$ cat src/rtl/mem_port_arbiter.sv
// Shares one single-port memory between the fetch port and the data port.
// One transaction outstanding; data wins ties until a fetch has waited MAX_DPRIO grants.
module mem_port_arbiter #(
    parameter int ADDR_W    = 32,
    parameter int DATA_W    = 32,
    parameter int MAX_DPRIO = 3
) (
    input  logic              clk,
    input  logic              rst,
    input  logic              imemreq_val,
    output logic              imemreq_rdy,
    input  logic [ADDR_W-1:0] imemreq_addr,
    output logic              imemresp_val,
    output logic [DATA_W-1:0] imemresp_data,
    input  logic              dmemreq_val,
    output logic              dmemreq_rdy,
    input  logic              dmemreq_type,
    input  logic [ADDR_W-1:0] dmemreq_addr,
    input  logic [DATA_W-1:0] dmemreq_wdata,
    output logic              dmemresp_val,
    output logic [DATA_W-1:0] dmemresp_rdata,
    output logic              memreq_val,
    input  logic              memreq_rdy,
    output logic              memreq_type,
    output logic [ADDR_W-1:0] memreq_addr,
    output logic [DATA_W-1:0] memreq_wdata,
    input  logic              memresp_val,
    input  logic [DATA_W-1:0] memresp_rdata,
    output logic              busy
);

    typedef enum logic [1:0] {IDLE, WAIT_I, WAIT_D} state_t;

    localparam logic [3:0] MAX_CNT = 4'(MAX_DPRIO);

    state_t     state_reg, state_next;
    logic       write_reg, write_next;
    logic [3:0] cnt_reg, cnt_next;
    logic       idle;
    logic       grant_d;
    logic       fire;

    always_ff @(posedge clk or negedge rst) begin
        if (!rst) begin
            state_reg <= IDLE;
            write_reg <= 1'b0;
            cnt_reg   <= 4'd0;
        end else begin
            state_reg <= state_next;
            write_reg <= write_next;
            cnt_reg   <= cnt_next;
        end
    end

    always_comb begin
        state_next     = state_reg;
        write_next     = write_reg;
        cnt_next       = cnt_reg;
        memreq_type    = 1'b0;
        memreq_addr    = '0;
        memreq_wdata   = '0;
        imemreq_rdy    = 1'b0;
        dmemreq_rdy    = 1'b0;
        imemresp_val   = 1'b0;
        imemresp_data  = '0;
        dmemresp_val   = 1'b0;
        dmemresp_rdata = '0;

        idle    = (state_reg == IDLE);
        busy    = !idle;
        grant_d = dmemreq_val & (~imemreq_val | (cnt_reg < MAX_CNT));

        // Outputs are qualified by rst so everything reads 0 while reset is held
        memreq_val = rst & idle & (imemreq_val | dmemreq_val);
        fire       = memreq_val & memreq_rdy;

        if (memreq_val) begin
            if (grant_d) begin
                memreq_type  = dmemreq_type;
                memreq_addr  = dmemreq_addr;
                memreq_wdata = dmemreq_wdata;
                dmemreq_rdy  = memreq_rdy;
            end else begin
                memreq_addr  = imemreq_addr;
                imemreq_rdy  = memreq_rdy;
            end
        end

        case (state_reg)
            IDLE: begin
                if (!imemreq_val) begin
                    cnt_next = 4'd0;
                end else if (fire) begin
                    if (!grant_d)
                        cnt_next = 4'd0;
                    else if (cnt_reg < MAX_CNT)
                        cnt_next = cnt_reg + 4'd1;
                end
                if (fire) begin
                    state_next = grant_d ? WAIT_D : WAIT_I;
                    if (grant_d)
                        write_next = dmemreq_type;
                end
            end
            WAIT_I: begin
                if (memresp_val) begin
                    imemresp_val  = rst;
                    imemresp_data = memresp_rdata;
                    state_next    = IDLE;
                end
            end
            WAIT_D: begin
                if (memresp_val) begin
                    dmemresp_val   = rst;
                    dmemresp_rdata = write_reg ? '0 : memresp_rdata;
                    state_next     = IDLE;
                end
            end
            default: state_next = IDLE;
        endcase
    end

endmodule

$ cat config.mk
export PLATFORM = asap7
export DESIGN_NAME = mem_port_arbiter
export DESIGN_NICKNAME = d
export VERILOG_FILES = /design/src/rtl/mem_port_arbiter.sv
export SDC_FILE = /design/constraint.sdc
export NUM_CORES = 1
export LEC_CHECK = 0
export ABC_AREA = 0
export BUFFER_PORTS_ARGS = -buffer_cell BUFx2_ASAP7_75t_R
export CAP_MARGIN = 20
export CORE_MARGIN = 1
export CORE_UTILIZATION = 34
export CORNER = WC
export DETAILED_ROUTE_END_ITERATION = 12
export PLACE_DENSITY = 0.84
export SETUP_SLACK_MARGIN = 30.0
export SLEW_MARGIN = 20
export SYNTH_ARGS = -nofsm -noshare
export SYNTH_HDL_FRONTEND = slang
export SYNTH_SLANG_ARGS = --single-unit
$ cat constraint.sdc
# times in ps, capacitances in fF
create_clock -name clk -period 420 [get_ports clk]
set_clock_uncertainty 5 [all_clocks]
set_input_delay 0 -clock clk [delete_from_list [all_inputs] [get_ports clk]]
set_output_delay 0 -clock clk [all_outputs]
set_load 5 [all_outputs]
==> results of run 1 <==
-- layer usage --
layer | GRT usage | part of all wire | up-vias
M7 | 0 | 0 | -
M1 | - | - | 1437
M2 | 0.221 | 0.30 | 1764
M4 | 0.108 | 0.23 | 115
M6 | 0 | 0 | 0
M5 | 0.0502 | 0.072 | 0
M3 | 0.202 | 0.40 | 420
-- layout make-up --
type	instances	share of cell area
timing repair buffer	297	0.486
sequential	5	0.0395
clock buffer	4	0.00608
tap	62	0.0377
tie	5	0.00456
multi-input combinational	217	0.420
inverter	6	0.00638
-- kinds of logic after synthesis --
group | count (synthesis) | synth area share
AND/OR/NAND/NOR | 174 | 0.622
AO/OA/AOI/OAI | 43 | 0.179
buffers and inverters | 39 | 0.121
flip-flops | 5 | 0.0763
other | 1 | 0.00176
-- worst max-delay path, cell delays in order (launching register included) --
cell and delay (ps):
DFFASRHQNx1 94, OR2x2 45, OA21x2 54, BUFx12f 39
AND2x2 34, OA21x2 36, BUFx2 42
-- timing repair --
action / CTS / global route
setup buffers: 6 / 1
hold buffers: 7 / 0
gates cloned: 1 / 2
resized for setup: 23 / 28
hold endpoints to repair: 8 / 0
endpoints found under the setup margin: 99 / 129
-- cells in the mapped netlist, drive strengths merged --
master	count
AO33	1
AO32	1
BUF	33
AO21	4
TIEHI	1
OR2	1
OAI21	2
AND3	101
AND2	65
NAND2	3
NAND3	1
DFFASRHQN	5
INV	6
AND4	2
OA21	35
NOR2	1
-- worst max path at each step --
stage	slack, ps	start	to	depth (start not counted)
after floorplan	73	cnt_reg[0]$_DFFE_PN0P_	cnt_reg[0]$_DFFE_PN0P_	6
after global placement	47	state_reg[0]$_DFFE_PN0P_	state_reg[0]$_DFFE_PN0P_	4
after detailed placement	44	state_reg[0]$_DFFE_PN0P_	state_reg[0]$_DFFE_PN0P_	4
after CTS	18	cnt_reg[0]$_DFFE_PN0P_	memreq_addr[13]	6
after global routing	5	cnt_reg[0]$_DFFE_PN0P_	memreq_addr[5]	6
final	12	cnt_reg[0]$_DFFE_PN0P_	memreq_addr[5]	6
-- power by group --
part           internal, uW  total [uW]  leakage, uW  switching (uW)
sequential             9.28        10.2      0.00998           0.894
clock                  7.41        11.8      0.00377            4.42
combinational          49.5         105        0.789            54.5
-- through the flow --
stage / total power (uW) / util / worst slack (ps) / instances
2_1_floorplan: 74.9 / - / 72.8 / 266
3_3_place_gp: 106 / 0.633 / 47.0 / 575
3_5_place_dp: 107 / 0.633 / 43.7 / 575
4_1_cts: 123 / 0.660 / 17.8 / 593
5_1_grt: 131 / 0.676 / 5.06 / 596
6_report: 127 / 0.676 / 11.9 / 596
==> key figures, run 1 <==
Timing
  – Final Max Tran Viols: 0
  – Achievable frequency: ~2500 MHz
  – Final Cycle Share: 0.972
  – Final Setup Violations: 0
  – Unrepaired setup endpoints after global routing: yes
  – Final Hold Fails: 0
  – Setup total negative slack: 0 ps
  – Post-route minimum period: roughly 410 ps
  – Slew HR: 0.579
  – Slew @ Worst Pin: approximately 130 ps
  – Worst Hold Slack: 19.4 ps

Routing
  – M3 wire len: ~480 microns
  – DR vias: 3736
  – M2 wire length: roughly 360 microns
  – M4 wire len: ~270 microns
  – DRC Markers: 0
  – Avg WL per Cell: around 2.0 microns
  – Final WL: 1.19 mm
  – Final ANT Viol Nets: 0
  – Drt pass-1 iters: 4
  – DR iter-0 viols: 96
  – Vias per cell: around 6.3

Clock network
  – Inserted Clock Buffers: 3
  – CTS Buffer Depth: 2
  – H-tree depth: 1
  – TritonCTS clock tree: built
  – Clock Latency Late Sink: about 53 ps
  – Root Buffer: BUFx2
  – Sinks on Clock Net: 5
  – Clock-pin slew on the worst setup and hold paths: about 19 ps

Setup path
  – Arr. time, crit path: a little over 400 ps
  – Crit. End Element: output pin
  – Crit Path Class: flip-flop to output pin
  – Worst reg2reg path endpoint: cnt_reg[0]$_DFFE_PN0P_
  – Critical path required time: ~420 ps
  – CP Launch Type: flip-flop
  – R2R depth: 6
  – Worst r2r src: state_reg[0]$_DFFE_PN0P_
  – Maximum fanout along the worst path: 17
  – Reg2Reg Setup Slack: 43 ps

GRT
  – Largest net degree at the start of global routing: 52
  – GRT Util Overall: 0.117
  – Global-route wire length before repair: 1.67 mm
  – Vias in the first global route: around 3400
  – Gr ovfl total: 0

Logic synthesis
  – Avg Synthesized Cell Area: around 0.095 sq um
  – Area contributors post-synth: AND3x1 36%, AND2x2 23%, OA21x2 14%, DFFASRHQNx1 7.6%, BUFx2 7.0%
  – Dominant cell type by area after synthesis: AND3x1
  – Distinct cell type count after synthesis: 20
  – Post-synthesis register bit count: 5
  – Mapped Area: 24.8 sq um
  – Yosys top cell area share: 0.356
  – Post-Syn Instances: ~260
  – Ys Warns: 1
  – Sequential area share after synthesis: 0.0763

Placed design
  – Post-DP Area: 44.9 sq um
  – HPWL Detailed: 972 microns
  – IO Port Bufs: roughly 270
  – RD Place Congestion: roughly 0.62

Finish
  – Multi-input gate area: 20.1 sq um
  – Antenna cells: 0
  – Share of cells above drive strength 1: 0.764
  – P&R area growth vs syn: 93.2%
  – Nets: 670
  – Design area: about 48 sq um
  – Most frequent cells in the layout: 271 x BUFx2, 100 x AND3x1, 61 x AND2x2, 35 x OA21x2, 14 x BUFx3
  – FF/Latch Area: between 1.5 and 2 sq um
  – Filler cell count: about 380
  – Commonest non-fill, non-tap cell in the layout: BUFx2

Power
  – Pwr dens: 2640 nW/um^2
  – Pleak: around 0.80 uW
  – Peak VDD IR: between 0.0007 and 0.0008 V

Die
  – Die width: roughly 11 microns
  – I/O Pins: 270
  – Core ar.: between 70 and 80 sq um
  – Num rows: 31
  – Die Ht: between 10 and 15 microns
  – DIE AREA: about 110 sq um
  – Starting Density: 0.350

Run
  – Number of max-cap violations: 0

Outcome
  – Status: finished, final reports clean

Worst hold path
  – Hold Crit Class: input port to async pin
(Power assumes the default switching activity.)
==> run 2: changes to the inputs <==
--- a/config.mk
+++ b/config.mk
@@ -9,10 +9,10 @@
 export BUFFER_PORTS_ARGS = -buffer_cell BUFx2_ASAP7_75t_R
 export CAP_MARGIN = 20
 export CORE_MARGIN = 1
-export CORE_UTILIZATION = 34
+export CORE_UTILIZATION = 30
 export CORNER = WC
 export DETAILED_ROUTE_END_ITERATION = 12
-export PLACE_DENSITY = 0.84
+export PLACE_DENSITY = 0.79
 export SETUP_SLACK_MARGIN = 30.0
 export SLEW_MARGIN = 20
 export SYNTH_ARGS = -nofsm -noshare
==> constraint.sdc (replaced) <==
# times in ps, capacitances in fF
create_clock -name clk -period 335 [get_ports clk]
set_clock_uncertainty 5 [all_clocks]
set_input_delay 0 -clock clk [delete_from_list [all_inputs] [get_ports clk]]
set_output_delay 0 -clock clk [all_outputs]
set_load 5 [all_outputs]
==> key figures, run 2 (synthesis gave the netlist of run 1 again) <==
GRT
  – Vias in the first global route: 3831 (+13%)
  – Gr ovfl total: 0 (unchanged)
  – Largest net degree at the start of global routing: 33 (-37%)
  – GRT Util Overall: 0.122 (+0.00477)
  – Global-route wire length before repair: 1.93 mm (+16%)

Die
  – Die Ht: 11.1 microns (+5.2%)
  – DIE AREA: 123 sq um (+11%)
  – I/O Pins: 270 (unchanged)
  – Die width: 11.1 microns (+5.2%)
  – Num rows: 33 (+6.5%)
  – Core ar.: 80.4 sq um (+13%)
  – Starting Density: 0.309 (-0.0409)

Clock network
  – Root Buffer: BUFx2
  – Inserted Clock Buffers: 3 (unchanged)
  – Clock Latency Late Sink: 51 ps (about the same)
  – Clock-pin slew on the worst setup and hold paths: 18 ps (about the same)
  – TritonCTS clock tree: built
  – CTS Buffer Depth: 2 (unchanged)
  – Sinks on Clock Net: 5 (unchanged)
  – H-tree depth: 1 (unchanged)

Power
  – Pwr dens: 3280 nW/um^2 (+24%)
  – Sw Share: 0.424 (-0.0477)
  – Share of power burned in the clock network: 0.075 (-0.018)
  – Final Power: 197 uW (+55%)
  – P_sw: 83.6 uW (+40%)
  – Gate power share: 0.861 (+0.035)
  – Pleak: 1.35 uW (+68%)
  – Sequential power share: 0.064 (-0.016)
  – Peak VDD IR: 0.00101 V (+42%)
  – Internal: 112 uW (+69%)

Finish
  – Commonest non-fill, non-tap cell in the layout: BUFx2
  – Filler cell count: 364 (-5.0%)
  – P&R area growth vs syn: 142%
  – Utilization after layout: 0.748 (+0.0714)
  – Share of cells above drive strength 1: 0.892 (+0.128)
  – Final Non-Filler Cells: 621 (+4.2%)
  – Nets: 691 (+3.1%)
  – Antenna cells: 0 (unchanged)
  – Most frequent cells in the layout: 152 x BUFx2, 121 x BUFx6f, 63 x AND3x2, 58 x AND2x2, 43 x BUFx3

Timing
  – Setup total negative slack: -5306 ps (-5306 ps)
  – Final Max Tran Viols: 0 (unchanged)
  – Slew HR: 0.574 (-0.00508)
  – Final Setup Violations: 136 (+136)
  – Achievable frequency: 2550 MHz
  – Post-route worst setup slack: -57.5 ps (-69.4 ps)
  – Unrepaired setup endpoints after global routing: yes
  – Worst Hold Slack: 16.2 ps (-3.25 ps)
  – Post-route minimum period: just under 400 ps
  – Slew @ Worst Pin: 136 ps (+1.63 ps)
  – Final Hold Fails: 0 (unchanged)
  – Final Cycle Share: 1.17

Placed design
  – Placed insts: 592 (+3.0%)
  – IO Port Bufs: 269 (unchanged)
  – RD Place Congestion: 0.609 (-0.98%)
  – HPWL Detailed: 1.00 mm (+3.3%)

Routing
  – Avg WL per Cell: 2.25 microns (+13%)
  – Final WL: 1.40 mm (+18%)
  – DR vias: 3938 (+5.4%)
  – Vias per cell: 6.34 (+1.2%)
  – M4 wire len: 285 microns (+5.9%)
  – Drt pass-1 iters: 4 (unchanged)
  – DR iter-0 viols: 67 (-30%)
  – Final ANT Viol Nets: 0 (unchanged)
  – Top Layer Used: M5
  – M3 wire len: 611 microns (+29%)
  – DRC Markers: 0 (unchanged)
  – M2 wire length: 426 microns (+20%)

Setup path
  – Crit Path Class: flip-flop to output pin
  – Critical path required time: 330 ps (-85 ps)
  – Worst setup path startpoint: cnt_reg[1]$_DFFE_PN0P_
  – Critical path endpoint: memreq_addr[8]
  – R2R depth: 7 (+1)
  – Worst r2r src: cnt_reg[1]$_DFFE_PN0P_
  – Crit. End Element: output pin
  – CP Launch Type: flip-flop
  – Arr. time, crit path: 387 ps (-16 ps)
  – Reg2Reg Setup Slack: -41 ps (-84 ps)
  – Maximum fanout along the worst path: 6 (-11)
  – Worst reg2reg path endpoint: write_reg$_DFFE_PN0P_

Run
  – Number of max-cap violations: 0 (unchanged)

Outcome
  – Failing checks: setup timing
  – Status: finished with violations

Worst hold path
  – Hold Crit Class: input port to async pin
run 2: timing repair:
item	4_1_cts	5_1_grt
setup endpoints to repair	139	140
setup buffers	11	0
gates cloned	7	2
endpoints found under the hold margin	8	1
hold buffers	4	1
gates resized for setup	293	111
pin swaps	23	52
run 2: cell type report:
cell class | instances | area [sq um] | share of cell area
Tie cell | 5 | 0.219 | 0.00364
Clock buffer | 4 | 0.292 | 0.00485
Multi-Input combinational cell | 217 | 21.7 | 0.361
Inverter | 6 | 0.292 | 0.00485
Tap cell | 66 | 1.92 | 0.0320
Timing Repair Buffer | 318 | 33.8 | 0.562
Sequential cell | 5 | 1.90 | 0.0316
run 2: routing by layer:
layer | global-route usage | vias to the layer above
M7 | 0 | -
M6 | 0 | 0
M5 | 0.0423 | 0
M4 | 0.108 | 109
M3 | 0.228 | 423
M2 | 0.222 | 1927
M1 | - | 1479
run 2: worst max-delay path, cell delays in order (launching register included):
cell and delay (ps):
DFFASRHQNx1 92, OR2x2 45, OA21x2 54, BUFx6f 43, AND2x4 32, OA21x2 38, BUFx6f 30
run 2: worst min-delay path by stage:
| stage | to | slack, ps | cells after the start |
|---|---|---|---|
| 2_1_floorplan | cnt_reg[0]$_DFFE_PN0P_ | -33 | 0 |
| 3_3_place_gp | state_reg[1]$_DFFE_PN0P_ | 23 | 2 |
| 3_5_place_dp | state_reg[1]$_DFFE_PN0P_ | 24 | 2 |
| 4_1_cts | cnt_reg[0]$_DFFE_PN0P_ | -8 | 2 |
| 5_1_grt | state_reg[1]$_DFFE_PN0P_ | 16 | 4 |
| 6_report | state_reg[1]$_DFFE_PN0P_ | 16 | 4 |
run 2: metrics by stage:
step / setup slack, ps / instance area, sq um
after CTS: -60.0 / 56.4
final: -57.5 / 60.1
after global routing: -66.7 / 60.1
after global placement: 0.308 / 47.3
after floorplan: -7.61 / 26.0
after detailed placement: -5.99 / 47.3
run 2: power groups by stage:
stage,combinational (uW),clock (uW),sequential (uW)
3_5_place_dp,128,0,12.7
5_1_grt,174,15.9,12.7
6_report,170,14.7,12.6
4_1_cts,156,15.1,12.6
3_3_place_gp,127,0,12.7
2_1_floorplan,83.0,0,13.1
==> run 3: changes to the inputs <==
--- a/config.mk
+++ b/config.mk
@@ -9,10 +9,11 @@
 export BUFFER_PORTS_ARGS = -buffer_cell BUFx2_ASAP7_75t_R
 export CAP_MARGIN = 20
 export CORE_MARGIN = 1
-export CORE_UTILIZATION = 30
+export CORE_UTILIZATION = 36
 export CORNER = WC
 export DETAILED_ROUTE_END_ITERATION = 12
-export PLACE_DENSITY = 0.79
+export PLACE_DENSITY = 0.88
+export REMOVE_ABC_BUFFERS = 1
 export SETUP_SLACK_MARGIN = 30.0
 export SLEW_MARGIN = 20
 export SYNTH_ARGS = -nofsm -noshare
==> constraint.sdc (replaced) <==
# times in ps, capacitances in fF
create_clock -name clk -period 485 [get_ports clk]
set_clock_uncertainty 5 [all_clocks]
set_input_delay 0 -clock clk [delete_from_list [all_inputs] [get_ports clk]]
set_output_delay 0 -clock clk [all_outputs]
set_load 5 [all_outputs]
==> key figures, run 3 (synthesis gave the netlist of run 1 again) <==
Outcome
  – Status: finished, final reports clean

GRT
  – Global-route wire length before repair: 1.68 mm (-13%)
  – GRT Util Overall: 0.121 (-0.00107)
  – Gr ovfl total: 0 (unchanged)
  – Vias in the first global route: 3485 (-9.0%)
  – Largest net degree at the start of global routing: 72 (+120%)

Setup path
  – Critical path required time: 480 ps (+150 ps)
  – CP Launch Type: flip-flop
  – Reg2Reg Setup Slack: 94 ps (+135 ps)
  – Crit. End Element: output pin
  – Worst r2r src: state_reg[0]$_DFFE_PN0P_
  – Arr. time, crit path: 436 ps (+49 ps)
  – Most frequent cell on the critical path: OA21x2
  – Slowest stage delay, CP: 100 ps (+8 ps)
  – Crit Path Class: flip-flop to output pin
  – Maximum fanout along the worst path: 30 (+24)
  – Worst setup path startpoint: cnt_reg[1]$_DFFE_PN0P_
  – CP cell instances: OR2x2 > OA21x2 > BUFx3 > AND2x2 > OA21x2 > BUFx2
  – Highest-delay cell along the critical path: DFFASRHQNx1
  – Worst reg2reg path endpoint: state_reg[0]$_DFFE_PN0P_
  – R2R depth: 4 (-3)
  – Critical path endpoint: memreq_addr[24]

Placed design
  – IO Port Bufs: 269 (unchanged)
  – RD Place Congestion: 0.623 (+2.2%)
  – HPWL Detailed: 958 microns (-4.6%)
  – Post-DP Area: 44.4 sq um (-6.0%)

Finish
  – Filler cell count: 405 (+11%)
  – Multi-input gate area: 19.9 sq um (-8.3%)
  – Share of cells above drive strength 1: 0.755 (-0.137)
  – Antenna cells: 0 (unchanged)
  – P&R area growth vs syn: 82.6%
  – Commonest non-fill, non-tap cell in the layout: BUFx2
  – FF/Latch Area: 1.90 sq um (unchanged)
  – Most frequent cells in the layout: 284 x BUFx2, 101 x AND3x1, 65 x AND2x2, 35 x OA21x2
  – Design area: 45.3 sq um (-25%)
  – Utilization after layout: 0.677 (-0.0703)
  – Nets: 658 (-4.8%)

Timing
  – Final Max Tran Viols: 0 (unchanged)
  – Slew @ Worst Pin: 176 ps (+39.8 ps)
  – Slew HR: 0.450 (-0.124)
  – Final Hold Fails: 0 (unchanged)
  – Final Cycle Share: 0.910
  – Unrepaired setup endpoints after global routing: no
  – Final Setup Violations: 0 (-100%)
  – Worst Hold Slack: 19.3 ps (+3.17 ps)
  – Post-route minimum period: around 440 ps
  – Achievable frequency: between 2000 and 2500 MHz

Die
  – Starting Density: 0.371 (+0.0620)
  – Die width: 10.3 microns (-7.1%)
  – DIE AREA: 106 sq um (-14%)
  – Core ar.: 66.9 sq um (-17%)
  – Num rows: 30 (-9.1%)
  – Die Ht: 10.3 microns (-7.1%)
  – I/O Pins: 270 (unchanged)

Clock network
  – H-tree depth: 1 (unchanged)
  – TritonCTS clock tree: built
  – CTS Buffer Depth: 2 (unchanged)
  – Inserted Clock Buffers: 3 (unchanged)
  – Root Buffer: BUFx2
  – Sinks on Clock Net: 5 (unchanged)
  – Clock-pin slew on the worst setup and hold paths: 20 ps (about the same)
  – Clock Latency Late Sink: 52 ps (about the same)

Routing
  – Vias per cell: 6.14 (-3.1%)
  – Final ANT Viol Nets: 0 (unchanged)
  – Final WL: 1.10 mm (-22%)
  – Drt pass-1 iters: 4 (unchanged)
  – DR vias: 3575 (-9.2%)
  – Avg WL per Cell: 1.88 microns (-16%)
  – DRC Markers: 0 (unchanged)
  – DR iter-0 viols: 62 (-7.5%)

Run
  – Number of max-cap violations: 0 (unchanged)

Power
  – Pleak: 0.726 uW (-46%)
  – Internal: 52.5 uW (-53%)
  – Sequential power share: 0.087 (+0.023)
  – P_sw: 50.3 uW (-40%)
  – Sw Share: 0.486 (+0.0618)
  – Pwr dens: 2280 nW/um^2 (-30%)
  – Peak VDD IR: 0.000669 V (-34%)
  – Gate power share: 0.814 (-0.047)
  – Share of power burned in the clock network: 0.099 (+0.024)

Worst hold path
  – Hold Crit Class: input port to async pin
## run 3: changes by cell type in the layout (fill, tap and decap cells not counted), moves of 42 or more
cell    previous run  this run
BUFx3             43         1
BUFx6f           121         1
AND3x2            63         0
BUFx2            152       284
AND3x1            35       101
## run 3: how the worst min path moves through the flow
| stage | endpoint | startpoint | slack, ps |
|---|---|---|---|
| final | state_reg[1]$_DFFE_PN0P_ | rst | 19 |
| after global routing | cnt_reg[0]$_DFFE_PN0P_ | imemreq_val | 19 |
| after CTS | cnt_reg[0]$_DFFE_PN0P_ | imemreq_val | 18 |
| after detailed placement | state_reg[1]$_DFFE_PN0P_ | rst | -0.6 |
| after global placement | state_reg[1]$_DFFE_PN0P_ | rst | -2 |
| after floorplan | cnt_reg[0]$_DFFE_PN0P_ | rst | -33 |
## run 3: layout make-up
type | count | area share
clock buffers | 4 | 0.00643
inverters | 6 | 0.00643
multi-input cells | 217 | 0.439
flip-flops and latches | 5 | 0.0418
well taps | 60 | 0.0386
tie cells | 5 | 0.00482
repair buffers | 285 | 0.463
## run 3: power by group through the flow
stage	combinational, uW	clock (uW)	sequential (uW)
after global placement	82.2	0	9.14
after global routing	87.3	10.8	9.07
after floorplan	50.8	0	9.02
after CTS	84.0	10.4	9.06
after detailed placement	83.1	0	9.18
final	84.3	10.3	9.00
## run 3: critical path: cells and delay by family (launching register included)
family,cells,cell delay [ps]
AND/OR/NAND/NOR,2,99
flip-flops,1,100
buffers and inverters,2,103
AO/OA/AOI/OAI,2,76
## run 3: repair_timing
action	CTS	global route
hold buffers	6	0
endpoints found under the hold margin	8	0
gates resized for setup	1	2
setup buffers	0	2
setup endpoints to repair	27	32
## run 3: through the flow
stage                     total power, uW  TNS (ps)  setup slack (ps)  instances
after floorplan                      59.8     -6366              -178        233
after global placement               91.4         0              88.7        570
after detailed placement             92.3         0              81.6        570
after CTS                             103         0              31.5        580
after global routing                  107         0              31.5        582
final                                 104         0              43.6        582
## run 3: layer usage
metal	vias up	wire length, microns	global-route usage
M7	-	0	0
M6	0	0	0
M5	0	113	0.0748
M4	138	204	0.110
M3	348	478	0.224
M2	1676	300	0.191
M1	1413	-	-
